[src/rtl/mdu_pkg.sv]
// Shared definitions for the multiply/divide unit: FSM states, Booth step codes,
// default sizing.
package mdu_pkg;

    localparam int WIDTH_DEF = 32;
    localparam int CNT_W_DEF = 6;

    typedef enum logic [1:0] {
        IDLE    = 2'd0,
        MULT    = 2'd1,
        DIV     = 2'd2,
        DIV_FIX = 2'd3
    } state_t;

    typedef enum logic [1:0] {
        BOOTH_NOP = 2'd0,
        BOOTH_ADD = 2'd1,
        BOOTH_SUB = 2'd2
    } booth_op_t;

    // Radix-2 Booth recoding of the {Q0, Q-1} pair.
    function automatic booth_op_t booth_decode(input logic [1:0] q_pair);
        case (q_pair)
            2'b01:   return BOOTH_ADD;
            2'b10:   return BOOTH_SUB;
            default: return BOOTH_NOP;
        endcase
    endfunction

endpackage

[src/rtl/mult_div_unit_div_core.sv]
// One restoring-division step on unsigned magnitudes: shift in the next dividend
// bit, trial-subtract the divisor, keep or restore.
module div_core #(
    parameter int WIDTH = 32
) (
    input  logic [WIDTH-1:0] i_rem,
    input  logic [WIDTH-1:0] i_quo,
    input  logic [WIDTH-1:0] i_dvs,
    output logic [WIDTH-1:0] o_rem,
    output logic [WIDTH-1:0] o_quo
);

    logic [WIDTH:0] w_rem_sh;
    logic [WIDTH:0] w_diff;
    logic           w_qbit;

    // The quotient register doubles as the dividend shifter; its MSB feeds the remainder.
    assign w_rem_sh = {i_rem, i_quo[WIDTH-1]};
    assign w_diff   = w_rem_sh - {1'b0, i_dvs};
    assign w_qbit   = ~w_diff[WIDTH];
    assign o_rem    = w_qbit ? w_diff[WIDTH-1:0] : w_rem_sh[WIDTH-1:0];
    assign o_quo    = {i_quo[WIDTH-2:0], w_qbit};

endmodule

[src/rtl/mult_div_unit.sv]
// Multicycle signed multiply (radix-2 Booth) / divide (restoring) unit writing
// the HI/LO registers; one iteration per clock.
module mult_div_unit
    import mdu_pkg::*;
#(
    parameter int WIDTH = WIDTH_DEF,
    parameter int CNT_W = CNT_W_DEF
) (
    input  logic             clk,
    input  logic             reset,
    input  logic             start_mult,
    input  logic             start_div,
    input  logic [WIDTH-1:0] a_in,
    input  logic [WIDTH-1:0] b_in,
    output logic [WIDTH-1:0] hi_out,
    output logic [WIDTH-1:0] lo_out,
    output logic             busy,
    output logic             done,
    output logic             div_zero
);

    state_t             r_state;
    logic [CNT_W-1:0]   r_cnt;
    logic [2*WIDTH:0]   r_acc;
    logic [WIDTH-1:0]   r_mcand;
    logic [WIDTH-1:0]   r_rem;
    logic [WIDTH-1:0]   r_quo;
    logic [WIDTH-1:0]   r_dvs;
    logic [WIDTH-1:0]   r_hi;
    logic [WIDTH-1:0]   r_lo;
    logic               r_q_neg;
    logic               r_r_neg;
    logic               r_busy;
    logic               r_done;
    logic               r_div_zero;

    booth_op_t          w_bop;
    logic [WIDTH:0]     w_a_ext;
    logic [WIDTH:0]     w_m_ext;
    logic [WIDTH:0]     w_sum;
    logic [2*WIDTH:0]   w_acc_nxt;
    logic [WIDTH-1:0]   w_abs_a;
    logic [WIDTH-1:0]   w_abs_b;
    logic [WIDTH-1:0]   w_rem_nxt;
    logic [WIDTH-1:0]   w_quo_nxt;
    logic               w_last;

    // The add/sub runs one bit wider so the most-negative multiplicand cannot overflow A.
    assign w_bop   = booth_decode(r_acc[1:0]);
    assign w_a_ext = {r_acc[2*WIDTH], r_acc[2*WIDTH:WIDTH+1]};
    assign w_m_ext = {r_mcand[WIDTH-1], r_mcand};

    always_comb begin
        w_sum = w_a_ext;
        case (w_bop)
            BOOTH_ADD: w_sum = w_a_ext + w_m_ext;
            BOOTH_SUB: w_sum = w_a_ext - w_m_ext;
            default:   w_sum = w_a_ext;
        endcase
    end

    // Arithmetic shift right folded into the concatenation: sum bit 0 drops into Q.
    assign w_acc_nxt = {w_sum, r_acc[WIDTH:1]};

    assign w_abs_a = a_in[WIDTH-1] ? -a_in : a_in;
    assign w_abs_b = b_in[WIDTH-1] ? -b_in : b_in;
    assign w_last  = (r_cnt == CNT_W'(WIDTH - 1));

    div_core #(.WIDTH(WIDTH)) u_div_core (
        .i_rem (r_rem),
        .i_quo (r_quo),
        .i_dvs (r_dvs),
        .o_rem (w_rem_nxt),
        .o_quo (w_quo_nxt)
    );

    always_ff @(posedge clk or negedge reset) begin
        if (!reset) begin
            r_state    <= IDLE;
            r_cnt      <= '0;
            r_acc      <= '0;
            r_mcand    <= '0;
            r_rem      <= '0;
            r_quo      <= '0;
            r_dvs      <= '0;
            r_hi       <= '0;
            r_lo       <= '0;
            r_q_neg    <= 1'b0;
            r_r_neg    <= 1'b0;
            r_busy     <= 1'b0;
            r_done     <= 1'b0;
            r_div_zero <= 1'b0;
        end else begin
            r_done     <= 1'b0;
            r_div_zero <= 1'b0;
            case (r_state)
                IDLE: begin
                    if (start_mult) begin
                        r_acc   <= {{WIDTH{1'b0}}, b_in, 1'b0};
                        r_mcand <= a_in;
                        r_cnt   <= '0;
                        r_busy  <= 1'b1;
                        r_state <= MULT;
                    end else if (start_div) begin
                        if (b_in == '0) begin
                            r_done     <= 1'b1;
                            r_div_zero <= 1'b1;
                        end else begin
                            r_rem   <= '0;
                            r_quo   <= w_abs_a;
                            r_dvs   <= w_abs_b;
                            r_q_neg <= a_in[WIDTH-1] ^ b_in[WIDTH-1];
                            r_r_neg <= a_in[WIDTH-1];
                            r_cnt   <= '0;
                            r_busy  <= 1'b1;
                            r_state <= DIV;
                        end
                    end
                end
                MULT: begin
                    r_acc <= w_acc_nxt;
                    r_cnt <= r_cnt + CNT_W'(1);
                    if (w_last) begin
                        r_hi    <= w_acc_nxt[2*WIDTH:WIDTH+1];
                        r_lo    <= w_acc_nxt[WIDTH:1];
                        r_done  <= 1'b1;
                        r_busy  <= 1'b0;
                        r_state <= IDLE;
                    end
                end
                DIV: begin
                    r_rem <= w_rem_nxt;
                    r_quo <= w_quo_nxt;
                    r_cnt <= r_cnt + CNT_W'(1);
                    if (w_last) r_state <= DIV_FIX;
                end
                DIV_FIX: begin
                    r_lo    <= r_q_neg ? -r_quo : r_quo;
                    r_hi    <= r_r_neg ? -r_rem : r_rem;
                    r_done  <= 1'b1;
                    r_busy  <= 1'b0;
                    r_state <= IDLE;
                end
                default: r_state <= IDLE;
            endcase
        end
    end

    assign hi_out   = r_hi;
    assign lo_out   = r_lo;
    assign busy     = r_busy;
    assign done     = r_done;
    assign div_zero = r_div_zero;

endmodule

[config.mk]
export PLATFORM = ihp-sg13g2
export DESIGN_NAME = mult_div_unit
export DESIGN_NICKNAME = d
export VERILOG_FILES = /design/src/rtl/mdu_pkg.sv /design/src/rtl/mult_div_unit_div_core.sv /design/src/rtl/mult_div_unit.sv
export SDC_FILE = /design/constraint.sdc
export NUM_CORES = 1
export LEC_CHECK = 0
export BUFFER_PORTS_ARGS = -buffer_cell sg13g2_buf_2
export CORE_MARGIN = 20
export CORE_UTILIZATION = 30
export CTS_CLUSTER_DIAMETER = 100
export DETAILED_ROUTE_END_ITERATION = 16
export GPL_ROUTABILITY_DRIVEN = 0
export GPL_TIMING_DRIVEN = 0
export RECOVER_POWER = 50
export SYNTH_ARGS = -nofsm -noshare
export SYNTH_HDL_FRONTEND = slang
export SYNTH_SLANG_ARGS = --single-unit
export TNS_END_PERCENT = 50
[constraint.sdc]
create_clock -name clk -period 4.7 [get_ports clk]
set_clock_uncertainty 0.1 [all_clocks]
set_input_delay 0.235 -clock clk [delete_from_list [all_inputs] [get_ports clk]]
set_output_delay 0.235 -clock clk [all_outputs]
set_load 0.02 [all_outputs]
==> results, run 1 <==
- The run finished with clean final reports.
- The repair_antennas step left the layout with diodes totalling 0.
- The number of vias per cell is 6.35.
- The fraction of layout cells with a size suffix above 1 is 0.0701.
- The final count of hold timing violations is 0.
- The die covers 0.148 mm^2.
- Compared with the post-synthesis result, the final layout area differs by 13.7%.
- The type of the most critical hold path is in2reg.
- The clock transition at the register clock pins on the worst setup and hold paths after CTS is 0.03 ns.
- Setup violations remaining at the end of the flow were counted as 0.
- The H-tree was split into 3 levels.
- The number of antenna violations at the first check in global routing came to 1.
- The net switching power figure is 0.00560 W.
- The worst register-to-register path begins at r_mcand[5]$_DFFE_PN0P_.
- The area of the mapped netlist is 0.0356 mm^2.
- The count of buffers from port buffering is 111.
- The endpoint identified for the worst register-to-register timing path is hi_out[30]$_DFFE_PN0P_.
- The largest single stage delay on the critical path is 0.20 ns.
- The aggregate negative setup slack is 0 ns.
- The tree built by TritonCTS fans out to 270 sinks.
- Setup slack on the worst reg-to-reg path comes out at 0.30 ns.
- The post-detailed-routing wire length is 95600 um.
- In this run, synthesis produced a sequential element count of 270.
- The via count of the first global-routing pass is 18863.
- In this run, the number of DRC markers left after iteration 0 of detailed routing was 1233.
- In the detailed route, the total length drawn on Metal3 is 46700 um.
- From bottom edge to top edge, the die measures 384 um.
- The instance count after placement with tap cells included is 2907.
- The Metal2 routed wirelength after detailed routing is 45000 um.
- The post-detailed-placement half-perimeter wirelength is 78600 um.
- The final count of pins violating max slew came to 0.
- The non-filler instance count after layout is 2982.
- At the later pin of the worst-skew pair, clock insertion delay measures 0.27 ns.
- The fraction of the mapped netlist area in compound gates is 0.195.
- Synthesis handed over a netlist of 2596 instances.
- The design internal power is 0.00913 W.
- The critical hold path startpoint is a_in[3].
- After synthesis, the mean cell area works out to 13.7 um^2.
- The total of max-cap violations is 0.
- The power share of the clock group is 0.161.
- The critical setup path kind is reg2reg.
- The first-pass iteration count of the detailed router is 5.
- The chip width is 384 um.
- Derived from the worst setup path, the maximum achievable clock frequency is 227 MHz.
- The number of standard-cell rows in the floorplan is 90.
- The total core area is 0.117 mm^2.
- The worst reg2reg path depth is 36.
- The flow inserted 0 tap cells.
- For this run, the post-layout net count is 3042.
- The largest individual stage delay along the critical path comes from the cell sg13g2_or4_1.
- The number of top-level design ports is 135.
- The share of the clock period used by the worst path after layout is 0.936.
- The share of power burned in registers is 0.340.
- The cell area power density is 364 mW/mm^2.
- The first global-routing pass estimated 140000 um of wire.
- For the pin with the worst max-slew slack, the measured transition is 0.339 ns.
- After synthesis, the share of cell area in mux cells is 0.0148.
- Buffers inserted during clock tree synthesis total 45.
- The maximum fanout along the worst path is 8.
- The average routed wire per standard cell is 32.0 um.
- The cell type with the highest occurrence count on the critical path is sg13g2_buf_4.
- The total DRC errors in the routed layout is 0.
- The share of total power dissipated in combinational logic is 0.499.
- The remaining max-slew budget at the tightest pin is 0.865.
- Data on the critical path is required at its endpoint by 4.75 ns.
- Summed over all layers, the global routing overflow is 0.
- The worst setup path is captured at a flip-flop.
- The total global routing track utilization is 0.0823.
- The number of max-fanout violations in the final report is 0.
- Summed over all cells, the static leakage comes to 4980 nW.
- The count of nets left with antenna violations once routing finished came out at 0.
- Of the total synthesized cell area, the portion taken by XOR and XNOR cells is 0.116.
- The final period demand of the worst path is 4.40 ns.
- The unique cell type count in the Yosys netlist is 38.
- The worst hold path was traced through 3 stages.
- Of the total synthesized cell area, the portion taken by AND, OR, NAND and NOR gates is 0.211.
- Measured on the finished design, the core utilization comes to 0.345.
- The maximum buffer depth of the clock tree is 3.
- The clock tree from TritonCTS is built.
- VDD sags by at most 6330 uV.
- Of the total power, the share spent switching nets is 0.380.
- The net count of the mapped netlist is 2664.
- The number of vias after detailed routing is 18940.
- The fraction of the yosys area taken by sequential cells is 0.372.
- STA classifies the critical path startpoint as a flip-flop.
- The count of warnings emitted by yosys is 1.
- Summed over all nets, wire length on Metal4 after detailed routing comes to 3580 um.
- Entering global routing, the biggest net connects 9 pins.
- The top metal layer carrying routed signals is Metal5.
- After synthesis, the largest family of logic cells by area is simple AND/OR/NAND/NOR gates.
- The initial utilization of the core area, before any placement, comes to 0.304.
- In this run the clock root is driven by a sg13g2_buf_16.
- The worst-case hold path end point is r_mcand[3]$_DFFE_PN0P_.
- The arrival time of data at the critical path endpoint is 4.45 ns.
kinds of logic after synthesis:
family / after synthesis
AOI/OAI and AO/OA: 713
xor gates and xnor gates: 284
buffers and inverters: 405
DFF: 270
muxes: 29
and+or+nand+nor: 895
synthesized netlist by cell type (all sizes together):
cell / n / area (um^2)
nand2: 316 / 2300
nand3b: 7 / 88.9
a221oi: 25 / 363
nand3: 69 / 626
xor2: 113 / 1640
xnor2: 171 / 2480
inv: 70 / 383
a21o: 29 / 368
dfrbpq: 270 / 13200
nor2b: 54 / 497
and4: 1 / 14.5
buf: 335 / 2880
or4: 5 / 72.6
nor4: 11 / 152
nand2b: 82 / 798
a22oi: 102 / 1110
and3: 8 / 102
o21ai: 375 / 3400
mux2: 29 / 526
nor2: 204 / 1500
or3: 17 / 216
and2: 26 / 236
a21oi: 182 / 1690
nand4: 11 / 120
or2: 36 / 327
nor3: 48 / 472
cell type report:
| type | count | area, um^2 |
|---|---|---|
| fill | 7722 | 76600 |
| clock buffer | 52 | 2320 |
| inverter | 70 | 383 |
| buffer | 335 | 2880 |
| multi-input combinational | 1921 | 19100 |
| sequential | 270 | 13200 |
| clock inverter | 3 | 23.6 |
| timing repair buffer | 331 | 2510 |
power by group through the flow:
| stage | Combinational (W) | Clock [W] | Sequential, W |
|---|---|---|---|
| 4_1_cts | 0.00727 | 0.00237 | 0.00501 |
| 3_5_place_dp | 0.00723 | 0 | 0.00503 |
| 3_3_place_gp | 0.00694 | 0 | 0.00505 |
| 5_1_grt | 0.00812 | 0.00246 | 0.00508 |
| 6_report | 0.00735 | 0.00237 | 0.00501 |
| 2_1_floorplan | 0.00509 | 0 | 0.00504 |
metrics by stage:
stage / hold slack, ns / area [um^2] / setup slack, ns / power, W
final: 0.0529 / 40500 / 0.301 / 0.0147
after CTS: 0.0128 / 40400 / 0.115 / 0.0146
after global placement: 0.171 / 36600 / 0.536 / 0.0120
after detailed placement: 0.175 / 38000 / 0.157 / 0.0123
after floorplan: 0.173 / 35600 / 1.04 / 0.0101
after global routing: 0.0282 / 40500 / -0.00832 / 0.0157
critical path, delay by kind of cell (launching register included):
kind	cells	cell delay [ns]
compound gates	9	0.96
xor+xnor	5	0.72
buf+inv	12	1.17
flops	1	0.17
simple gates	10	1.14
timing repair:
item,4_1_cts,5_1_grt
hold endpoints to repair,2,0
endpoints found under the setup margin,0,13
setup buffers,0,18
gates resized for setup,0,9
hold buffers,2,0
sequential cells by signal, summed over array words and instances, names as in the netlist:
name      cells
r_acc        65
hi_out       32
lo_out       32
r_dvs        32
r_mcand      32
r_quo        32
r_rem        32
r_cnt         6
r_state       2
busy          1
div_zero      1
done          1
r_q_neg       1
r_r_neg       1
layer usage:
layer | vias to the layer above | global-route usage
Metal1 | 9613 | -
Metal2 | 8802 | 0.184
Metal3 | 511 | 0.146
Metal4 | 14 | 0.00215
Metal5 | - | 0.000573
how the worst max path moves through the flow:
| stage | start | end | cells after the start |
|---|---|---|---|
| 2_1_floorplan | r_mcand[1]$_DFFE_PN0P_ | hi_out[30]$_DFFE_PN0P_ | 32 |
| 3_3_place_gp | r_mcand[1]$_DFFE_PN0P_ | r_acc[63]$_DFFE_PN0P_ | 32 |
| 3_5_place_dp | r_mcand[5]$_DFFE_PN0P_ | hi_out[30]$_DFFE_PN0P_ | 36 |
| 4_1_cts | r_mcand[5]$_DFFE_PN0P_ | hi_out[30]$_DFFE_PN0P_ | 36 |
| 5_1_grt | r_acc[1]$_DFFE_PN0P_ | hi_out[31]$_DFFE_PN0P_ | 29 |
| 6_report | r_mcand[5]$_DFFE_PN0P_ | hi_out[30]$_DFFE_PN0P_ | 36 |
cells in the final DEF (no fill, tap or decap), drive strengths merged:
cell         count
or4              5
and2            26
inv             73
a21oi          182
nor3            48
dfrbpq         270
mux2            29
o21ai          375
or3             17
a221oi          25
buf            716
nand2b          82
nand3           69
nor2b           54
nand2          316
nand4           11
and3             8
nand3b           7
or2             36
xnor2          171
nor4            11
a21o            29
dlygate4sd3      2
xor2           113
nor2           204
a22oi          102
and4             1
Power figures use the tool's default switching activity.
==> run 2: changes to the inputs <==
--- a/config.mk
+++ b/config.mk
@@ -15,5 +15,6 @@
 export RECOVER_POWER = 50
 export SYNTH_ARGS = -nofsm -noshare
 export SYNTH_HDL_FRONTEND = slang
+export SYNTH_HIERARCHICAL = 1
 export SYNTH_SLANG_ARGS = --single-unit
 export TNS_END_PERCENT = 50
==> run 2 against run 1 <==
  * Final cell count is 23% higher
  * Clock power is 3% higher
  * Fmax is 0.59% higher
  * Worst hold slack better by 0.019 ns
  * Register-to-register slack better by 0.03 ns
  * Via count is 34% higher
  * Critical path type unchanged
  * Largest power group unchanged
  * Highest routed layer unchanged
==> results, run 2 <==
- In this run the worst hold path is classified as in2reg.
- The maximum number of pins on one net before global-route repair is 9 (unchanged).
- The mean cell area of the mapped netlist came to 13.1 um^2 (-4.5%).
- The count of buffers from port buffering is 109 (-1.8%).
- The routed length on Metal4 is 9130 um (+150%).
- The number of top-level design ports came to 135 (unchanged).
- The total number of tap cells is 0 (unchanged).
- The first-pass iteration count of the detailed router was 5 (unchanged).
- The total DRC errors in the routed layout came to 0 (unchanged).
- The area of the mapped netlist was 0.0425 mm^2 (+19%).
- The post-cts repair resize count is 0 (unchanged).
- The root buffer selected by CTS is sg13g2_buf_16.
- The number of buffer and inverter stages on the critical path came to 11 (-1).
- The effective utilization at floorplan came to 0.305 (+0.00115).
- The maximum buffer depth of the clock tree was 3 (unchanged).
- The number of antenna violations at the first check in global routing is 0 (-1).
- The number of CTS-inserted buffers is 46 (+2.2%).
- The number of standard-cell rows in the floorplan was 98 (+8.9%).
- The count of warnings emitted by yosys is 4 (+3).
- The multi-input logic area was 0.0243 mm^2 (+27%).
- The source-to-sink clock delay at the later pin of the worst-skew pair was 0.29 ns (+0.02 ns).
- The total of max-cap violations is 0 (unchanged).
- The post-cts hold buffer count is 0 (-2).
- The minimum setup slack after placement is 0.426 ns (+0.269 ns).
- The share of the synthesized area in the top cell type is 0.311 (-0.0603).
- TritonCTS built the clock tree.
- Of all cell types, the one taking the most synthesized area is sg13g2_dfrbpq_1.
- The chip width is 416 um (+8.3%).
- The register with the most flip-flops is r_acc.
- The number of filler instances in the final layout is 9228 (+20%).
- The number of vias per cell is 6.89 (+8.4%).
- The slack of the worst reg-to-reg path came to 0.33 ns (+0.03 ns).
- The detailed-routed wire length on Metal3 is 64100 um (+37%).
- Ranked by total cell area, the synthesized netlist is headed by sg13g2_dfrbpq_1 (31%), sg13g2_o21ai_1 (8.1%), sg13g2_nand2_1 (6.4%), sg13g2_buf_1 (5.4%), sg13g2_xnor2_1 (5.3%).
- The flip-flop count of the largest register after layout is 65 (unchanged).
- The final count of hold timing violations is 0 (unchanged).
- The slowest stage of the critical path is the sg13g2_a21oi_1 cell.
- The total die area is 0.173 mm^2 (+17%).
- The total of flip-flops plus latches after synthesis is 270 (unchanged).
- Setup repair after global routing left no endpoint under its margin.
- The via count of the first global-routing pass was 24105 (+28%).
- The total global routing track utilization is 0.0949 (+0.0127).
- In this design, the largest share of critical-path delay is due to buffers and inverters.
- The top metal layer carrying routed signals is Metal5.
- The cell type with the highest occurrence count on the critical path is sg13g2_buf_1.
- The number of buffers inserted by post-CTS setup repair is 0 (unchanged).
- The detailed router's first-iteration violation count is 1841 (+49%).
- The post-detailed-placement half-perimeter wirelength was 108000 um (+37%).
- The remaining max-slew budget at the tightest pin was 0.846 (-0.0193).
- The post-detailed-routing wire length is 130000 um (+36%).
- The Metal2 routed wirelength after detailed routing is 56000 um (+24%).
- The clock transition at the register clock pins on the worst setup and hold paths after CTS is 0.03 ns (about the same).
- The global route total overflow is 0 (unchanged).
- The net count of the mapped netlist is 3312 (+24%).
- The area growth from synthesis to final layout is 12.3%.
- The share of the clock period used by the worst path after layout was 0.930 (-0.00552).
- The longest individual stage delay on the worst path was 0.28 ns (+0.08 ns).
- The worst setup path is of the reg2reg kind.
- The fraction of layout cells with a size suffix above 1 came to 0.0672 (-0.00284).
- The count of nets left with antenna violations after detail routing is 0 (unchanged).
- The number of max-fanout violations in the final report is 0 (unchanged).
- Ranked by instance count, the synthesized netlist is headed by sg13g2_o21ai_1 (377), sg13g2_nand2_1 (375), sg13g2_buf_1 (318).
- The leakage power figure is 5950 nW (+19%).
- The cell area power density is 364 mW/mm^2 (about the same).
- The worst-case setup margin in the final layout came to 0.327 ns (+0.0260 ns).
- The worst setup path is launched from a flip-flop.
- The cell with the most instances after synthesis is sg13g2_o21ai_1.
- The final period demand of the worst path is 4.37 ns (-0.0260 ns).
- The first-pass GRT wire length came to 187000 um (+33%).
- The final count of negative-setup-slack endpoints is 0 (unchanged).
- The maximum fanout along the worst path was 8 (unchanged).
- The maximum clock rate is 229 MHz (+0.59%).
- The pin slew with the least headroom to its limit is 0.387 ns (+0.0483 ns).
- The number of sinks on the clock net was 270 (unchanged).
- The maximum vdd drop was 6300 uV (-0.56%).
- The fraction of the yosys area taken by sequential cells was 0.311 (-0.0603).
- In the layout the commonest cells are sg13g2_buf_1 (646), sg13g2_o21ai_1 (377), sg13g2_nand2_1 (375), sg13g2_dfrbpq_1 (270), sg13g2_nor2_1 (235).
- The arrival time of data at the critical path endpoint is 4.42 ns (-0.03 ns).
- The final count of pins violating max slew is 0 (unchanged).
- The number of antenna repair diodes is 0 (unchanged).
- The aggregate negative setup slack is 0 ns (unchanged).
- The run finished with clean final reports.
- The endpoint required time on the critical path came to 4.75 ns (about the same).
- The total core area was 0.139 mm^2 (+19%).
- The number of vias after detailed routing is 25294 (+34%).
- The unique cell type count in the Yosys netlist came to 42 (+11%).
- The average routed wire per standard cell is 35.5 um (+11%).
- The library cell used most frequently in the layout, excluding fill and tap cells, is sg13g2_buf_1.
- The level count of the clock H-tree is 3 (unchanged).
- The worst setup path is captured at a flip-flop.
- In the synthesized netlist the dominant register cell turns out to be sg13g2_dfrbpq_1.
- The net count reported at finish is 3733 (+23%).
- The footprint of the flip-flops and latches was 0.0132 mm^2 (unchanged).
- The die height is 416 um (+8.3%).
- The count of mapped cells out of synthesis is 3244 (+25%).
[run 2: changes by cell type in the layout (fill, tap and decap cells not counted), moves of 53 or more]
cell / previous run / this run
sg13g2_a221oi_1: 25 / 78
sg13g2_buf_1: 545 / 646
sg13g2_inv_1: 70 / 144
sg13g2_nand2_1: 315 / 375
sg13g2_nand4_1: 11 / 86
sg13g2_nor4_1: 7 / 62
[run 2: layout make-up]
cell class,instances,share of cell area
Multi-Input combinational cell,2397,0.511
Sequential cell,270,0.277
Buffer,428,0.0854
Timing Repair Buffer,373,0.0591
Clock buffer,52,0.0495
Inverter,149,0.0172
Clock inverter,4,0.000647
[run 2: through the flow]
step / total power, W / area [um^2] / cells / hold WS (ns) / util
finish: 0.0174 / 47700 / 3673 / 0.0723 / 0.342
global route: 0.0184 / 47700 / 3673 / 0.00788 / 0.342
CTS: 0.0172 / 47700 / 3669 / 0.00571 / 0.343
detailed placement: 0.0148 / 45300 / 3613 / 0.176 / 0.326
global placement: 0.0143 / 43500 / 3353 / 0.171 / 0.312
floorplan: 0.0118 / 42500 / 3244 / 0.160 / -
[run 2: report_power, final]
part           total, W  switching (W)  internal [W]
sequential      0.00509       0.000497       0.00460
combinational   0.00985        0.00598       0.00387
clock           0.00243       0.000810       0.00161
[run 2: path summary, 6_finish.rpt]
kind | start | endpoint | cells after the start
worst max register to register | r_acc[1]$_DFFE_PN0P_ | hi_out[25]$_DFFE_PN0P_ | 26
min in group asynchronous | reset | r_mcand[9]$_DFFE_PN0P_ | 2
max in group asynchronous | reset | r_dvs[2]$_DFFE_PN0P_ | 6
worst min register to register | hi_out[10]$_DFFE_PN0P_ | hi_out[10]$_DFFE_PN0P_ | 2
worst min-delay path | a_in[17] | r_mcand[17]$_DFFE_PN0P_ | 2
worst max-delay path | r_acc[1]$_DFFE_PN0P_ | hi_out[25]$_DFFE_PN0P_ | 26
[run 2: logic make-up (layout without fill, tap and decap cells)]
kind of cell           Yosys count  in the layout  share of synthesized area
buffers and inverters          577           1006                      0.115
multiplexers                    77             77                     0.0334
AO/OA/AOI/OAI                  800            800                      0.190
flip-flops                     270            270                      0.311
XOR/XNOR                       245            245                     0.0837
AND/OR/NAND/NOR               1275           1275                      0.267
[run 2: metal layers]
layer	global-route usage	up-vias
Metal1	-	12168
Metal2	0.204	11829
Metal3	0.170	1222
Metal4	0.00691	75
Metal5	0.00171	-
==> run 3: changes to the inputs <==
==> constraint.sdc (replaced) <==
create_clock -name clk -period 5.7 [get_ports clk]
set_clock_uncertainty 0.1 [all_clocks]
set_input_delay 0.285 -clock clk [delete_from_list [all_inputs] [get_ports clk]]
set_output_delay 0.285 -clock clk [all_outputs]
set_load 0.02 [all_outputs]
==> run 3 against run 2 <==
  * First-iteration DRC count decreased by 1.1%
  * Count of clock-buffer cells in the layout unchanged
  * Setup slack improved by 1.0 ns
  * Worst hold slack improved by 0.047 ns
  * Die area unchanged
  * Highest routed layer unchanged
==> results, run 3 (synthesis gave the netlist of run 2 again) <==
- Setup repair after global routing left no endpoint under its margin.
- The maximum vdd drop came to 5210 uV (-17%).
- The combinational group share of total power was 0.567 (about the same).
- The footprint of the flip-flops and latches was 0.0132 mm^2 (unchanged).
- The count of buffers from port buffering is 109 (unchanged).
- The total of max-cap violations is 0 (unchanged).
- The share of power burned in registers is 0.293 (about the same).
- The global route total overflow is 0 (unchanged).
- The worst-case setup margin in the final layout is 1.34 ns (+1.01 ns).
- The maximum buffer depth of the clock tree was 3 (unchanged).
- The design internal power came to 0.00831 W (-18%).
- The power share of the clock group is 0.140 (about the same).
- The final count of hold timing violations is 0 (unchanged).
- The most frequent standard cell in the layout excluding fill and tap cells is sg13g2_buf_1.
- The net switching power figure is 0.00600 W (-18%).
- The number of sinks on the clock net is 270 (unchanged).
- The average routed wire per standard cell is 35.5 um (about the same).
- The total die area is 0.173 mm^2 (unchanged).
- The net count reported at finish is 3729 (-0.11%).
- In the layout the commonest cells are sg13g2_buf_1 (646), sg13g2_o21ai_1 (377), sg13g2_nand2_1 (375), sg13g2_dfrbpq_1 (270), sg13g2_nor2_1 (235).
- The number of standard-cell rows in the floorplan is 98 (unchanged).
- The minimum setup slack after placement is 1.43 ns (+1.00 ns).
- The detailed router's first-iteration violation count was 1821 (-1.1%).
- The post-detailed-routing wire length came to 130000 um (about the same).
- The number of vias after detailed routing came to 25329 (+0.14%).
- The post-cts repair resize count is 0 (unchanged).
- The post-layout total power is 0.0143 W (-18%).
- The total DRC errors in the routed layout is 0 (unchanged).
- TritonCTS built the clock tree.
- The total global routing track utilization is 0.0949 (unchanged).
- The fraction of layout cells with a size suffix above 1 is 0.0673 (+0.0000733).
- The first-pass GRT wire length is 187000 um (unchanged).
- The number of filler instances in the final layout is 9229 (+0.011%).
- The kind of end point of the critical path is a flip-flop.
- The cell area power density was 301 mW/mm^2 (-17%).
- The total core area was 0.139 mm^2 (unchanged).
- The number of top-level design ports is 135 (unchanged).
- The worst hold margin is 0.119 ns (+0.0466 ns).
- The worst hold path belongs to the class in2reg.
- The utilization after layout is 0.342 (-0.000469).
- The area growth from synthesis to layout is 12.1%.
- The source-to-sink clock delay at the later pin of the worst-skew pair is 0.29 ns (about the same).
- The multi-input logic area came to 0.0243 mm^2 (unchanged).
- The first-pass iteration count of the detailed router is 5 (unchanged).
- The number of max-fanout violations in the final report is 0 (unchanged).
- The number of antenna violations at the first check in global routing is 0 (unchanged).
- The final count of pins violating max slew is 0 (unchanged).
- The post-detailed-placement half-perimeter wirelength is 108000 um (unchanged).
- The die height is 416 um (unchanged).
- The number of buffers inserted by post-CTS setup repair is 0 (unchanged).
- The count of nets left with antenna violations after detail routing is 0 (unchanged).
- The register with the most flip-flops is r_acc.
- The level count of the clock H-tree is 3 (unchanged).
- The endpoint required time on the critical path was 5.75 ns (+1.00 ns).
- The via count of the first global-routing pass is 24105 (unchanged).
- The final count of negative-setup-slack endpoints is 0 (unchanged).
- The leakage power figure is 5960 nW (about the same).
- The maximum fanout along the worst path was 8 (unchanged).
- The proportion of total power due to net switching was 0.419 (about the same).
- The pin slew with the least headroom to its limit is 0.400 ns (+0.0127 ns).
- The flip-flop count of the largest register after layout was 65 (unchanged).
- The clock transition at the register clock pins on the worst setup and hold paths after CTS is 0.03 ns (about the same).
- The effective utilization at floorplan was 0.305 (unchanged).
- The maximum clock rate is 229 MHz (+0.22%).
- The flow ran to the end, and the final reports show no timing, DRC or antenna violations.
- The startpoint class of the critical path is a flip-flop.
- The final period demand of the worst path was 4.36 ns (-0.00940 ns).
- The total number of tap cells is 0 (unchanged).
- The root buffer cell chosen for the clock tree is sg13g2_buf_16.
- The share of the clock period used by the worst path after layout came to 0.765 (-0.165).
- The number of vias per cell is 6.90 (+0.25%).
- The arrival time of data at the critical path endpoint came to 4.41 ns (about the same).
- The remaining max-slew budget at the tightest pin is 0.841 (-0.00505).
- The critical setup path kind is reg2reg.
- The post-cts hold buffer count is 0 (unchanged).
- The number of CTS-inserted buffers came to 46 (unchanged).
- The number of antenna repair diodes is 0 (unchanged).
- The aggregate negative setup slack came to 0 ns (unchanged).
- The maximum number of pins on one net before global-route repair was 9 (unchanged).
- The chip width is 416 um (unchanged).
[run 3: cell count changes in the layout (fill, tap and decap cells not counted)]
cell | before | now
sg13g2_dlygate4sd3_1 | 4 | 0
[run 3: critical path, stage by stage (launching register included)]
cell and delay (ns):
sg13g2_dfrbpq_1 0.17, sg13g2_buf_4 0.08, sg13g2_buf_1 0.14, sg13g2_nand2b_1 0.07
sg13g2_buf_4 0.12, sg13g2_buf_1 0.19, sg13g2_buf_4 0.17, sg13g2_buf_1 0.20
sg13g2_buf_4 0.16, sg13g2_buf_1 0.22, sg13g2_buf_2 0.15, sg13g2_buf_2 0.09
sg13g2_buf_1 0.19, sg13g2_a21oi_1 0.11, sg13g2_o21ai_1 0.12, sg13g2_nand3_1 0.18
sg13g2_a21oi_1 0.28, sg13g2_a21o_1 0.18, sg13g2_a21o_1 0.10, sg13g2_buf_1 0.12
sg13g2_mux2_1 0.19, sg13g2_a221oi_1 0.19, sg13g2_xnor2_1 0.13, sg13g2_nand2_1 0.08
sg13g2_xnor2_1 0.19, sg13g2_o21ai_1 0.21, sg13g2_o21ai_1 0.08
[run 3: layout make-up]
class,instances,area share
plain buffers,428,0.0855
clock buffers,52,0.0495
clock inverters,4,0.000648
inverters,149,0.0173
multi-input cells,2397,0.511
flip-flops and latches,270,0.278
repair buffers,369,0.0578
[run 3: worst paths after layout]
kind                                        from                 endpoint  slack [ns]  cells past startpoint
max                         r_acc[1]$_DFFE_PN0P_   hi_out[25]$_DFFE_PN0P_        1.34                     26
min                                     a_in[27]  r_mcand[27]$_DFFE_PN0P_        0.12                      2
max reg2reg                 r_acc[1]$_DFFE_PN0P_   hi_out[25]$_DFFE_PN0P_        1.34                     26
min reg2reg                hi_out[8]$_DFFE_PN0P_    hi_out[8]$_DFFE_PN0P_        0.18                      2
max in group asynchronous                  reset     r_dvs[2]$_DFFE_PN0P_        4.05                      6
min in group asynchronous                  reset   r_mcand[9]$_DFFE_PN0P_        0.39                      2
[run 3: power by group through the flow]
stage               sequential [W]  combinational [W]  clock, W
finish                     0.00420            0.00812   0.00200
global route               0.00426            0.00882   0.00207
CTS                        0.00420            0.00802   0.00200
detailed placement         0.00422            0.00797         0
global placement           0.00424            0.00758         0
floorplan                  0.00416            0.00560         0
[run 3: per-layer routing]
metal   share of wire  wire length [um]  up-vias  GRT usage
Metal1              -                 -    12167          -
Metal2           0.43             55900    11786      0.204
Metal3           0.49             63900     1288      0.170
Metal4          0.072              9330       88    0.00691
Metal5         0.0089              1150        -    0.00171
[run 3: stage by stage]
step	cell area, um^2	std cells
6_report	47600	3669
4_1_cts	47700	3669
3_3_place_gp	43500	3353
5_1_grt	47600	3669
3_5_place_dp	45300	3613
2_1_floorplan	42500	3244
